`src/rtl/seg7_pkg.sv`:
```
// seg7_pkg: shared constants, segment map and converter states
// for the 4-digit multiplexed seven-segment display.
package seg7_pkg;

  localparam int NUM_DIGITS = 4;
  localparam logic [15:0] MAX_VAL = 16'd9999;
  localparam logic [6:0] SEG_BLANK = 7'h7F;

  // active-low {g,f,e,d,c,b,a}
  localparam logic [6:0] SEG_MAP [10] = '{
    7'h40, 7'h79, 7'h24, 7'h30, 7'h19,
    7'h12, 7'h02, 7'h78, 7'h00, 7'h10
  };

  typedef enum logic [1:0] {
    IDLE,
    CONV,
    DONE
  } state_t;

  function automatic logic [6:0] seg_encode(
    input logic [3:0] d
  );
    seg_encode = (d > 4'd9) ? SEG_BLANK
                            : SEG_MAP[d];
  endfunction

endpackage

```
`src/rtl/bin2bcd_iter.sv`:
```
// bin2bcd_iter: 16-bit binary to 4-digit BCD, one
// shift-add-3 step per cycle, start/done handshake.
module bin2bcd_iter
  import seg7_pkg::*;
(
  input  logic        clk,
  input  logic        result_reset,
  input  logic        start,
  input  logic [15:0] bin,
  output logic        ready,
  output logic        done,
  output logic [15:0] bcd
);

  state_t state;
  state_t state_nxt;

  logic [15:0] bin_q;
  logic [15:0] bcd_q;
  logic [15:0] bcd_adj;
  logic [3:0]  iter_q;

  always_ff @(posedge clk or posedge result_reset) begin
    if (result_reset) begin
      state <= IDLE;
    end else begin
      state <= state_nxt;
    end
  end

  always_comb begin
    state_nxt = state;
    unique case (state)
      IDLE: begin
        if (start) begin
          state_nxt = CONV;
        end
      end
      CONV: begin
        if (iter_q == 4'd15) begin
          state_nxt = DONE;
        end
      end
      DONE: begin
        state_nxt = IDLE;
      end
      default: begin
        state_nxt = IDLE;
      end
    endcase
  end

  always_comb begin
    ready = (state == IDLE);
    done  = (state == DONE);
    bcd   = bcd_q;
  end

  // correct each nibble before the shift so it carries as decimal
  always_comb begin
    bcd_adj = bcd_q;
    for (int i = 0; i < 4; i++) begin
      if (bcd_q[4*i +: 4] >= 4'd5) begin
        bcd_adj[4*i +: 4] = bcd_q[4*i +: 4] + 4'd3;
      end
    end
  end

  always_ff @(posedge clk or posedge result_reset) begin
    if (result_reset) begin
      bin_q  <= '0;
      bcd_q  <= '0;
      iter_q <= '0;
    end else if (state == IDLE && start) begin
      bin_q  <= bin;
      bcd_q  <= '0;
      iter_q <= '0;
    end else if (state == CONV) begin
      bcd_q  <= {bcd_adj[14:0], bin_q[15]};
      bin_q  <= {bin_q[14:0], 1'b0};
      iter_q <= iter_q + 4'd1;
    end
  end

endmodule

```
`src/rtl/seg7_display.sv`:
```
// seg7_display: count capture, BCD conversion, digit scan and
// rollover dp flash. SEG7_LZB_EN enables leading-zero blanking.
module seg7_display
  import seg7_pkg::*;
#(
  parameter int REFRESH_DIV  = 100000,
  parameter int FLASH_FRAMES = 250
) (
  input  logic        clk,
  input  logic        result_reset,
  input  logic [15:0] count,
  input  logic        buzzer,
  output logic [3:0]  an,
  output logic [6:0]  seg,
  output logic        dp
);

  localparam int RW = (REFRESH_DIV > 1)
                    ? $clog2(REFRESH_DIV) : 1;
  localparam int FW = $clog2(FLASH_FRAMES + 1);
  localparam int DW = NUM_DIGITS * 4;

  logic [15:0] s1;
  logic [15:0] s2;
  logic [15:0] last_val;
  logic [15:0] cap_val;
  logic [15:0] sat_val;

  logic          conv_start;
  logic          conv_ready;
  logic          conv_done;
  logic [DW-1:0] conv_bcd;
  logic [DW-1:0] digit_q;

  logic [RW-1:0] refresh_q;
  logic [1:0]    idx_q;
  logic          tick;
  logic          wrap;

  logic [3:0] d0, d1, d2, d3;
  logic [3:0] cur;
  logic       blank;
  logic [6:0] seg_nxt;
  logic [3:0] an_nxt;

  logic          b1, b2, b3;
  logic          rise;
  logic [FW-1:0] flash_q;
  logic [FW-1:0] flash_nxt;

  always_ff @(posedge clk or posedge result_reset) begin
    if (result_reset) begin
      s1 <= '0;
      s2 <= '0;
    end else begin
      s1 <= count;
      s2 <= s1;
    end
  end

  // last_val keeps the raw value so saturated inputs settle
  assign sat_val    = (s2 > MAX_VAL) ? MAX_VAL : s2;
  assign conv_start = (s1 == s2) && (s2 != last_val);

  bin2bcd_iter u_conv (
    .clk          (clk),
    .result_reset (result_reset),
    .start        (conv_start),
    .bin          (sat_val),
    .ready        (conv_ready),
    .done         (conv_done),
    .bcd          (conv_bcd)
  );

  always_ff @(posedge clk or posedge result_reset) begin
    if (result_reset) begin
      cap_val  <= '0;
      last_val <= '0;
      digit_q  <= '0;
    end else begin
      if (conv_start && conv_ready) begin
        cap_val <= s2;
      end
      if (conv_done) begin
        digit_q  <= conv_bcd;
        last_val <= cap_val;
      end
    end
  end

  assign tick = (refresh_q == RW'(REFRESH_DIV - 1));
  assign wrap = tick && (idx_q == 2'd3);

  always_ff @(posedge clk or posedge result_reset) begin
    if (result_reset) begin
      refresh_q <= '0;
      idx_q     <= '0;
    end else begin
      refresh_q <= tick ? '0 : refresh_q + RW'(1);
      if (tick) begin
        idx_q <= idx_q + 2'd1;
      end
    end
  end

  assign d0 = digit_q[3:0];
  assign d1 = digit_q[7:4];
  assign d2 = digit_q[11:8];
  assign d3 = digit_q[15:12];

  always_comb begin
    cur = d0;
    unique case (idx_q)
      2'd0: cur = d0;
      2'd1: cur = d1;
      2'd2: cur = d2;
      2'd3: cur = d3;
    endcase
    blank = 1'b0;
`ifdef SEG7_LZB_EN
    case (idx_q)
      2'd3:    blank = (d3 == 4'd0);
      2'd2:    blank = ({d3, d2} == 8'd0);
      2'd1:    blank = ({d3, d2, d1} == 12'd0);
      default: blank = 1'b0;
    endcase
`endif
    seg_nxt = blank ? SEG_BLANK : seg_encode(cur);
    an_nxt  = ~(4'b0001 << idx_q);
  end

  assign rise = b2 & ~b3;

  // a fresh rollover always restarts the full flash
  always_comb begin
    flash_nxt = flash_q;
    if (rise) begin
      flash_nxt = FW'(FLASH_FRAMES);
    end else if (wrap && flash_q != '0) begin
      flash_nxt = flash_q - FW'(1);
    end
  end

  always_ff @(posedge clk or posedge result_reset) begin
    if (result_reset) begin
      b1      <= 1'b0;
      b2      <= 1'b0;
      b3      <= 1'b0;
      flash_q <= '0;
    end else begin
      b1      <= buzzer;
      b2      <= b1;
      b3      <= b2;
      flash_q <= flash_nxt;
    end
  end

  always_ff @(posedge clk or posedge result_reset) begin
    if (result_reset) begin
      an  <= 4'b1111;
      seg <= SEG_BLANK;
      dp  <= 1'b1;
    end else begin
      an  <= an_nxt;
      seg <= seg_nxt;
      dp  <= (flash_nxt == '0);
    end
  end

endmodule

```
`config.mk`:
```
export PLATFORM = asap7
export DESIGN_NAME = seg7_display
export DESIGN_NICKNAME = d
export VERILOG_FILES = /design/src/rtl/seg7_pkg.sv /design/src/rtl/bin2bcd_iter.sv /design/src/rtl/seg7_display.sv
export SDC_FILE = /design/constraint.sdc
export NUM_CORES = 1
export LEC_CHECK = 0
export BUFFER_PORTS_ARGS = -buffer_cell BUFx2_ASAP7_75t_R
export CAP_MARGIN = 0
export CORE_MARGIN = 1
export CORE_UTILIZATION = 35
export CORNER = WC
export DETAILED_ROUTE_END_ITERATION = 7
export PLACE_DENSITY = 0.53
export SLEW_MARGIN = 15
export SYNTH_ARGS = -nofsm -noshare
export SYNTH_HDL_FRONTEND = slang
export SYNTH_SLANG_ARGS = --single-unit
```
`constraint.sdc`:
```
# times in ps, capacitances in fF
create_clock -name clk -period 1260 [get_ports clk]
set_clock_uncertainty 15 [all_clocks]
set_input_delay 0 -clock clk [delete_from_list [all_inputs] [get_ports clk]]
set_output_delay 0 -clock clk [all_outputs]
set_load 0.5 [all_outputs]
```
==> metrics.cfg, run 1 <==
[outcome]
run_status = complete, no violations

[clocking]
root_buffer = BUFx4
path_clk_slew_ps = 26
htree_levels = 4
cts_sinks = 160
numCtsBuffers = 17
cts_buffer_depth = 2
cts_setup_buffers = 0
worstSkewPairLatency_ps = 129
cts_tree = done

[sta]
fmax_mhz = 1271
max_slew_margin_pct = 31.74
rsz0062_at_grt = false
finalSetupViolations = 0
layout_min_cycle_time_ps = 786.8
tightest_slew_ps = 218.4
period_share_pct = 62.44
hold_viol = 0
fin_tns_setup_ps = 0
slew_viol_final = 0

[synthesis]
yosys.cell_types.count = 34
synthCells = 707
syn-mean-instance-area_um2 = 0.1592
yosysSeqAreaShare_pct = 53.89
yosys_warnings = 1
synth_seq_cells = 160
ys_async_sr_fraction_pct = 100.0
synth_ff_type = DFFASRHQNx1
synth_area_um2 = 112.5

[global_routing]
grt_pass1_vias = 6820
grt-ovfl-total = 0
grt_most_used_layer = M2
grt_max_degree = 64
use_m2_pct = 15.73
grt_use_total_pct = 6.834
grt_pass1_wl_um = 3419
grtUsagem3_pct = 13.93
m4_usage_pct = 1.996

[drt]
m2_length_um = 874
drc = 0
routed_wl_um = 2082
antenna_left = 0
wire_per_inst_um = 1.846
vias = 7259
viasPerCell = 6.435
wl_m4_um = 108
drt_iter0_markers = 199
dr.pass1.iters = 4
m3_wirelength_um = 1065

[worst_setup_path]
required_ps = 1342
critPathArrivalTime_ps = 869
reg2reg_depth = 9
crit_path_max_fanout = 25
crit_type = flip-flop to flip-flop
worstSetupStartpointType = flip-flop
end_kind = flip-flop

[power_and_ir_drop]
peakVddDrop_mv = 0.6389
p_leak_nw = 1456
power.density_nw_per_um2 = 1461
power_w = 0.0001988

[floorplan]
dieArea_um2 = 397.2
core_um2 = 318.5
die_w_um = 19.93
die_y_um = 19.93
core.rowCount = 66
start_util_pct = 35.33
ioPinCount = 31

[placement]
gp_congestion = 0.5233
port_buffers = 30
dpl.hpwl_um = 1305

[min_path]
hold_depth = 7
hp-class = input port to flip-flop

[cells_and_area]
multi_input_area_um2 = 44.50
n_antenna_cell = 0
final_util_pct = 42.71
final_nets = 1002
nFillCells = 1571
ff_latch_area_um2 = 60.65
area_growth_syn_to_layout_pct = 20.88
drive_gt1_share_pct = 31.02

[run]
drv_cap = 0

## critical path, cell delays in order (launching register included)
cell and delay (ps):
DFFASRHQNx1 82, BUFx2 85, AND2x2 57, OAI21x1 16, OR4x1 61, OR4x1 57, BUFx2 79, NOR2x1 124
BUFx3 114, AO32x1 57
## synth_stat cells (6+ instances only)
cell type | n | area share [%]
XOR2x2 | 17 | 2.4
AO32x1 | 15 | 1.6
OAI22x1 | 7 | 0.91
NAND2x1 | 36 | 2.8
AOI21x1 | 50 | 5.2
AND2x2 | 17 | 1.3
OAI21x1 | 18 | 1.9
NOR2x1 | 11 | 0.86
INVx1 | 81 | 3.1
OA21x2 | 38 | 3.4
XNOR2x2 | 27 | 3.8
OR3x1 | 15 | 1.2
AND3x1 | 46 | 3.6
BUFx3 | 6 | 0.47
OR4x1 | 10 | 0.91
OA211x2 | 9 | 0.93
BUFx2 | 45 | 2.9
OR2x2 | 10 | 0.78
AO21x1 | 53 | 4.1
AND4x1 | 13 | 1.2
DFFASRHQNx1 | 160 | 54
## per-layer routing
metal,up-vias,part of all wire (%)
M6,0,0
M1,2767,-
M3,221,51
M2,4243,42
M4,28,5.2
M5,0,1.6
M7,-,0
## state kept, by name (all words and copies together), names as in the netlist, 8 cells and up
signal,cells
refresh_q,17
cap_val,16
digit_q,16
last_val,16
s1,16
s2,16
u_conv.bcd,16
u_conv.bin_q,16
flash_q,8
## cells in the final DEF, fill, tap and decap left out, types with 3 or more instances in the layout
cell type	n
XNOR2x2	27
INVx4	5
OR3x1	15
AND4x1	13
OAI22x1	7
OA21x2	38
OR2x4	3
AND2x2	17
TIEHIx1	160
INVx3	3
DFFASRHQNx1	160
OR4x1	10
BUFx2	145
AO32x1	15
OR2x2	10
OA211x2	9
NAND2x1	36
XOR2x2	17
XNOR2x1	3
AND3x1	46
AOI21x1	50
NOR2x1	11
BUFx10	17
INVx1	80
AO21x1	53
OAI21x1	18
## power by group
| group | switching [W] | internal [W] | total, W |
|---|---|---|---|
| sequential | 0.00000234 | 0.0000761 | 0.0000788 |
| clock | 0.0000490 | 0.0000532 | 0.000102 |
| combinational | 0.00000860 | 0.00000801 | 0.0000176 |
| total | 0.0000599 | 0.000137 | 0.000199 |
## path summary, 6_finish.rpt
kind / startpoint / end / slack, ps
worst max-delay path: u_conv.state[0] / u_conv.bin_q[6] / 473
worst min-delay path: buzzer / b1 / 12
worst max register to register: u_conv.state[0] / u_conv.bin_q[6] / 473
worst min register to register: b1 / b2 / 48
max in group asynchronous: result_reset / seg[0] / 1064
min in group asynchronous: result_reset / b1 / 20
## per-stage QoR
stage | hold slack, ps | cells | cell area, µm² | setup slack (ps)
5_1_grt | 4.236 | 1128 | 136.0 | 442.3
6_report | 12.23 | 1128 | 136.0 | 473.2
4_1_cts | 5.399 | 1128 | 136.0 | 473.5
2_1_floorplan | -33.86 | 866 | 119.5 | 242.9
3_5_place_dp | -8.095 | 989 | 122.7 | 475.0
3_3_place_gp | -8.301 | 989 | 122.7 | 481.2
## what timing repair did
action                                  in CTS  in global routing
hold endpoints to repair                    73                  0
endpoints found under the setup margin       0                  0
hold buffers                               107                  0
## kinds of logic after synthesis
logic type             count (synthesis)  synth area share (%)
AO/OA/AOI/OAI                        197                 18.88
XOR/XNOR                              47                 6.737
buffers and inverters                132                 6.529
flip-flops                           160                 53.89
other                                  1               0.03887
AND/OR/NAND/NOR                      170                 13.93
## cell type report
type                       count  area share, %
sequential                   160          44.58
tie                          160          5.144
inverter                      81          2.636
timing repair buffer         149          8.113
clock buffer                  19          2.754
multi-input combinational    414          32.71
clock inverter                13          1.232
tap                          132          2.829
(Power assumes the default switching activity.)
==> run 2: changes to the inputs <==
--- a/config.mk
+++ b/config.mk
@@ -5,13 +5,14 @@
 export SDC_FILE = /design/constraint.sdc
 export NUM_CORES = 1
 export LEC_CHECK = 0
+export ABC_AREA = 1
 export BUFFER_PORTS_ARGS = -buffer_cell BUFx2_ASAP7_75t_R
 export CAP_MARGIN = 0
 export CORE_MARGIN = 1
 export CORE_UTILIZATION = 35
 export CORNER = WC
 export DETAILED_ROUTE_END_ITERATION = 7
-export PLACE_DENSITY = 0.53
+export PLACE_DENSITY = 0.55
 export SLEW_MARGIN = 15
 export SYNTH_ARGS = -nofsm -noshare
 export SYNTH_HDL_FRONTEND = slang
==> constraint.sdc (replaced) <==
# times in ps, capacitances in fF
create_clock -name clk -period 640 [get_ports clk]
set_clock_uncertainty 15 [all_clocks]
set_input_delay 0 -clock clk [delete_from_list [all_inputs] [get_ports clk]]
set_output_delay 0 -clock clk [all_outputs]
set_load 0.5 [all_outputs]
==> run 2 against run 1 <==
Largest power group unchanged. Critical path type unchanged. Critical path depth up 1. Cell count grew 10%. Synthesized area is 7.8% higher. Clock-buffer cell count is 1 higher. Via count rose by 3.7%. Synthesized cell count rose by 11%. First-iteration DRC count is 2.0% higher. Final area grew 7.8%.
==> metrics.cfg, run 2 <==
[synthesis]
synth_ff_type = DFFASRHQNx1
synth.most_common_cell = DFFASRHQNx1
synthCells = 787  ; +11%
yosys-top-cells-area = DFFASRHQNx1 50%, NOR2x1 7.4%, NAND2x1 5.3%
yosysTopAreaCellShare_pct = 49.99  ; -3.9 points
synth-simple-area-share_pct = 21.52  ; +7.6 points
synth_seq_cells = 160  ; unchanged
yosys.cell_types.count = 39  ; +15%
synth-adder-area-share_pct = 0  ; unchanged
synth_xor_area_share_pct = 6.633  ; -0.10 points
yosys.area.top_type = DFFASRHQNx1
synth_area_um2 = 121.3  ; +7.8%
synth_compound_area_share_pct = 15.31  ; -3.6 points
syn-mean-instance-area_um2 = 0.1542  ; -3.1%
ys_top_cells_by_count = 160 x DFFASRHQNx1, 113 x INVx1, 103 x NOR2x1
synth_comb_area_leader = simple AND/OR/NAND/NOR gates
ys_async_sr_fraction_pct = 100.0  ; unchanged
yosys_warnings = 1  ; unchanged
yosysSeqAreaShare_pct = 49.99  ; -3.9 points

[cells_and_area]
ff_latch_area_um2 = 60.65  ; unchanged
largest-register = refresh_q
largest_reg_flops = 17  ; unchanged
final_nets = 1113  ; +11%
n_antenna_cell = 0  ; unchanged
nFillCells = 1673  ; +6.5%
multi_input_area_um2 = 52.74  ; +19%
drive_gt1_share_pct = 26.92  ; -4.1 points
final_cell_mix = 160 x DFFASRHQNx1, 160 x TIEHIx1, 144 x BUFx2, 112 x INVx1, 103 x NOR2x1
area_growth_syn_to_layout_pct = 20.84  ; about the same
stdcell_count = 1243  ; +10%
stdcell_area_um2 = 146.6  ; +7.8%
final_util_pct = 42.99  ; +0.28 points

[global_routing]
grt_pass1_vias = 7215  ; +5.8%
grt_max_degree = 73  ; +14%
grt_use_total_pct = 6.523  ; -0.31 points
grt-ovfl-total = 0  ; unchanged
grt_pass1_wl_um = 3588  ; +4.9%

[floorplan]
core.rowCount = 68  ; +3.0%
die_w_um = 20.62  ; +3.5%
dieArea_um2 = 425.1  ; +7.0%
core_um2 = 341.1  ; +7.1%
start_util_pct = 35.58  ; +0.24 points
die_y_um = 20.62  ; +3.5%
ioPinCount = 31  ; unchanged

[clocking]
cts_buffer_depth = 2  ; unchanged
path_clk_slew_ps = 28  ; +2 ps
htree_levels = 4  ; unchanged
root_buffer = BUFx4
worstSkewPairLatency_ps = 130  ; about the same
cts_setup_buffers = 0  ; unchanged
cts_tree = done
numCtsBuffers = 17  ; unchanged
cts_hold_buffers = 107  ; unchanged
cts_sinks = 160  ; unchanged

[placement]
port_buffers = 30  ; unchanged
dpl.hpwl_um = 1495  ; +15%
gp_congestion = 0.5366  ; +2.5%
pre_cts_ws_ps = 84.21  ; -390.7 ps
dp.cells = 1104  ; +12%
placed_area_um2 = 133.1  ; +8.5%

[worst_setup_path]
crit_type = flip-flop to flip-flop
required_ps = 720  ; -622 ps
critPathArrivalTime_ps = 643  ; -227 ps
worstSetupStartpointType = flip-flop
crit_path_max_fanout = 27  ; +8.0%
end_kind = flip-flop
critPathSlowestCell = DFFASRHQNx1
critPathMaxStageDelay_ps = 130  ; +5 ps
cp_cell_sequence = XNOR2x2, NAND2x1, NOR2x1, NAND2x1, NOR2x1, NAND2x2, AOI21x1, BUFx6f, INVx1, AO21x1

[drt]
dr.pass1.iters = 3  ; -1
drt_iter0_markers = 203  ; +2.0%
vias = 7529  ; +3.7%
drc = 0  ; unchanged
viasPerCell = 6.057  ; -5.9%
wire_per_inst_um = 1.732  ; -6.2%
routed_wl_um = 2153  ; +3.4%
antenna_left = 0  ; unchanged

[min_path]
hp-class = input port to flip-flop

[sta]
fmax_mhz = 1779  ; +40%
tightest_slew_ps = 207.5  ; -10.96 ps
layout_min_cycle_time_ps = 562.0  ; -224.7 ps
fin_tns_setup_ps = 0  ; unchanged
period_share_pct = 87.82  ; +25 points
rsz0062_at_grt = false
max_slew_margin_pct = 35.16  ; +3.4 points
finalSetupViolations = 0  ; unchanged
hold_viol = 0  ; unchanged
finalWorstSetupSlack_ps = 77.95  ; -395.3 ps
slew_viol_final = 0  ; unchanged

[power_and_ir_drop]
peakVddDrop_mv = 1.190  ; +86%
p_leak_nw = 1485  ; +2.0%
power.density_nw_per_um2 = 2710  ; +86%

[run]
drv_cap = 0  ; unchanged

[outcome]
run_status = complete, no violations

==> run 2: cell types whose count changed in the layout (fill, tap and decap cells not counted), sizes merged, moves of 18 or more <==
cell	previous run	this run
AOI21	50	15
NAND2	36	78
OAI21	18	41
AND3	46	11
INV	92	127
NOR2	11	104
XOR2	17	38
XNOR2	30	12
==> run 2: final timing paths <==
kind,slack (ps),end,depth (start not counted),startpoint
setup / recovery,78,u_conv.bcd[4],10,s2[12]
setup reg to reg,78,u_conv.bcd[4],10,s2[12]
min in group asynchronous,18,u_conv.bin_q[10],7,result_reset
hold reg to reg,54,b2,1,b1
hold / removal,12,s1[0],7,count[0]
max in group asynchronous,462,seg[6],7,result_reset
==> run 2: cells by family after synthesis <==
logic type	Yosys count
AOI/OAI and AO/OA	171
buffers and inverters	139
xor gates and xnor gates	50
other	1
and+or+nand+nor	266
DFF	160
==> run 2: critical path: cells and delay by family (launching register included) <==
kind | cells | cell delay [ps]
DFF | 1 | 130
xor gates and xnor gates | 1 | 72
buffers and inverters | 2 | 114
AOI/OAI and AO/OA | 2 | 68
and+or+nand+nor | 5 | 124
==> run 2: power by group <==
part	internal (W)	leakage (nW)	switching, W
Clock	0.000110	102	0.0000974
Combinational	0.0000164	1050	0.0000205
Sequential	0.000147	328	0.00000392
Total	0.000274	1480	0.000122
==> run 2: layout make-up <==
cell class,instances,share of cell area [%]
Sequential cell,160,41.37
Tap cell,136,2.705
Inverter,117,3.590
Clock inverter,12,1.084
Tie cell,160,4.773
Multi-Input combinational cell,487,35.97
Timing Repair Buffer,151,7.796
Clock buffer,20,2.715
==> run 2: metal layers <==
| metal | wire length [µm] | share of wire [%] | GRT usage [%] |
|---|---|---|---|
| M4 | 94 | 4.4 | 1.534 |
| M2 | 899 | 42 | 14.90 |
| M6 | 0 | 0 | 0 |
| M5 | 45 | 2.1 | 1.873 |
| M7 | 0 | 0 | 0 |
| M3 | 1114 | 52 | 13.51 |
==> run 2: stage by stage <==
stage                power, W  hold slack [ps]
floorplan           0.0001794           -33.86
global placement    0.0001841           -8.249
detailed placement  0.0001841           -8.103
CTS                 0.0004009            4.872
global route        0.0004111            2.879
finish              0.0003973            12.08
==> run 3: changes to the inputs <==
--- a/config.mk
+++ b/config.mk
@@ -5,15 +5,15 @@
 export SDC_FILE = /design/constraint.sdc
 export NUM_CORES = 1
 export LEC_CHECK = 0
-export ABC_AREA = 1
 export BUFFER_PORTS_ARGS = -buffer_cell BUFx2_ASAP7_75t_R
 export CAP_MARGIN = 0
 export CORE_MARGIN = 1
-export CORE_UTILIZATION = 35
+export CORE_UTILIZATION = 45
 export CORNER = WC
 export DETAILED_ROUTE_END_ITERATION = 7
-export PLACE_DENSITY = 0.55
+export PLACE_DENSITY = 0.67
 export SLEW_MARGIN = 15
 export SYNTH_ARGS = -nofsm -noshare
 export SYNTH_HDL_FRONTEND = slang
 export SYNTH_SLANG_ARGS = --single-unit
+export TNS_END_PERCENT = 30
==> run 3 against run 2 <==
Non-clock buffer count is 8 higher. Sequential share of layout area is 2.7 points higher. Register-to-register slack worse by 11 ps. Critical path depth is 4 lower. Combinational power is 9.0% lower. Critical endpoint is now dp. Largest cell class unchanged.
==> metrics.cfg, run 3 (same netlist as run 1, synthesis figures left out) <==
[cells_and_area]
multi_input_area_um2 = 44.50  ; -16%
drive_gt1_share_pct = 31.71  ; +4.8 points
stdcell_count = 1122  ; -9.7%
stdcell_area_um2 = 137.5  ; -6.2%
area_growth_syn_to_layout_pct = 22.22
nFillCells = 1193  ; -29%
final_nets = 1012  ; -9.1%
largest-register = refresh_q
ff_latch_area_um2 = 60.65  ; unchanged
n_antenna_cell = 0  ; unchanged
largest_reg_flops = 17  ; unchanged
final_cell_mix = 160 x DFFASRHQNx1, 160 x TIEHIx1, 155 x BUFx2, 80 x INVx1, 53 x AO21x1

[worst_setup_path]
reg2reg_depth = 6  ; -4
rr_startpoint = refresh_q[0]
critPathArrivalTime_ps = 653  ; +11 ps
crit_type = flip-flop to flip-flop
timing.rr.end = dp
crit_path_max_fanout = 8  ; -70%
end_kind = flip-flop
critPathSlowestCell = DFFASRHQNx1
cp_cell_sequence = OR5x2, OR5x1, OR4x1, OAI21x1, AND4x1, AND3x1
critPathMaxStageDelay_ps = 119  ; -11 ps
r2r_slack_ps = 67  ; -11 ps
worstSetupStartpointType = flip-flop
required_ps = 721  ; about the same

[sta]
tightest_slew_ps = 180.4  ; -27.11 ps
fmax_mhz = 1747  ; -1.8%
period_share_pct = 89.46  ; +1.6 points
max_slew_margin_pct = 43.63  ; +8.5 points
finalSetupViolations = 0  ; unchanged
layout_min_cycle_time_ps = 572.6  ; +10.51 ps
hold_viol = 0  ; unchanged
fin_tns_setup_ps = 0  ; unchanged
slew_viol_final = 0  ; unchanged
rsz0062_at_grt = false

[floorplan]
core_um2 = 246.9  ; -28%
ioPinCount = 31  ; unchanged
dieArea_um2 = 317.3  ; -25%
core.rowCount = 58  ; -15%
start_util_pct = 45.58  ; +10 points
die_w_um = 17.81  ; -14%
die_y_um = 17.81  ; -14%

[drt]
drc = 0  ; unchanged
routed_wl_um = 1981  ; -8.0%
wl_m4_um = 130  ; +38%
m3_wirelength_um = 1062  ; -4.7%
viasPerCell = 6.611  ; +9.1%
m2_length_um = 758  ; -16%
drt_iter0_markers = 199  ; -2.0%
dr.pass1.iters = 4  ; +1
wire_per_inst_um = 1.766  ; +1.9%
vias = 7417  ; -1.5%
antenna_left = 0  ; unchanged

[placement]
port_buffers = 30  ; unchanged
placed_area_um2 = 123.1  ; -7.6%
dpl.hpwl_um = 1247  ; -17%
gp_congestion = 0.5492  ; +2.3%
dp.cells = 984  ; -11%

[min_path]
hp-class = input port to async pin

[outcome]
run_status = complete, no violations

[power_and_ir_drop]
power.density_nw_per_um2 = 2909  ; +7.4%
power_w = 0.0004002  ; +0.71%
p_leak_nw = 1480  ; -0.32%
switchingPower_w = 0.0001312  ; +7.8%
pwr-share-comb_pct = 8.6  ; -0.9 points
internal_power_w = 0.0002675  ; -2.4%
peakVddDrop_mv = 1.827  ; +54%
pwr-share-seq_pct = 38.5  ; +0.3 points
clkPwrFrac_pct = 52.9  ; +0.6 points
switching_share_pct = 32.79  ; +2.1 points

[clocking]
cts_sinks = 160  ; unchanged
cts_tree = done
worstSkewPairLatency_ps = 130  ; about the same
path_clk_slew_ps = 27  ; about the same
htree_levels = 4  ; unchanged
root_buffer = BUFx4
numCtsBuffers = 17  ; unchanged
cts_buffer_depth = 2  ; unchanged

[global_routing]
grt_pass1_wl_um = 3255  ; -9.3%
grt_max_degree = 84  ; +15%
grt-ovfl-total = 0  ; unchanged
grt_use_total_pct = 7.801  ; +1.3 points
grt_pass1_vias = 6723  ; -6.8%

[run]
drv_cap = 0  ; unchanged

[run 3: cell types whose count changed in the layout (fill, tap and decap cells not counted), sizes merged, moves of 16 or more]
cell,delta
NAND2,-42
OAI21,-23
AOI21,+35
XNOR2,+18
OA21,+16
AND3,+35
INV,-38
NOR2,-93
XOR2,-21
[run 3: critical path, delay by kind of cell, from the launching register on]
family          cells  cell delay [ps]
flops               1              119
compound gates      1               42
simple gates        5              364
[run 3: layer usage]
metal | part of all wire, % | global-route usage, %
M7 | 0 | 0
M6 | 0 | 0
M5 | 1.5 | 1.655
M4 | 6.6 | 2.041
M3 | 54 | 16.50
M2 | 38 | 17.93
[run 3: worst max-delay path by stage]
stage,from,end,slack [ps],cells past startpoint
2_1_floorplan,refresh_q[0],refresh_q[16],100,6
3_3_place_gp,refresh_q[0],dp,82,6
3_5_place_dp,refresh_q[0],dp,73,6
4_1_cts,refresh_q[0],dp,68,6
5_1_grt,refresh_q[0],dp,54,6
6_report,refresh_q[0],dp,67,6
[run 3: final cells by class]
class | instances | area share [%]
Inverter | 81 | 2.629
Clock inverter | 15 | 2.374
Sequential cell | 160 | 44.10
Clock buffer | 17 | 2.449
Multi-Input combinational cell | 414 | 32.35
Tap cell | 116 | 2.459
Timing Repair Buffer | 159 | 8.554
Tie cell | 160 | 5.088
[run 3: repair_timing]
action / in CTS / in global routing
hold buffers: 106 / 0
setup endpoints to repair: 0 / 0
setup buffers: 0 / 0
hold endpoints to repair: 100 / 0
[run 3: per-stage QoR]
step / utilization [%] / setup slack [ps] / hold WS, ps
floorplan: - / 100.2 / -33.86
detailed placement: 49.85 / 72.52 / -8.117
global placement: 49.85 / 81.76 / -8.286
global route: 55.70 / 54.31 / 5.150
finish: 55.70 / 67.44 / 6.106
CTS: 55.70 / 67.90 / 7.873
[run 3: power by group through the flow]
| stage | sequential (W) | combinational [W] | clock, W |
|---|---|---|---|
| detailed placement | 0.000158 | 0.0000253 | 0 |
| global route | 0.000154 | 0.0000366 | 0.000222 |
| finish | 0.000154 | 0.0000345 | 0.000212 |
| global placement | 0.000158 | 0.0000251 | 0 |
| floorplan | 0.000157 | 0.0000221 | 0 |
| CTS | 0.000154 | 0.0000338 | 0.000213 |
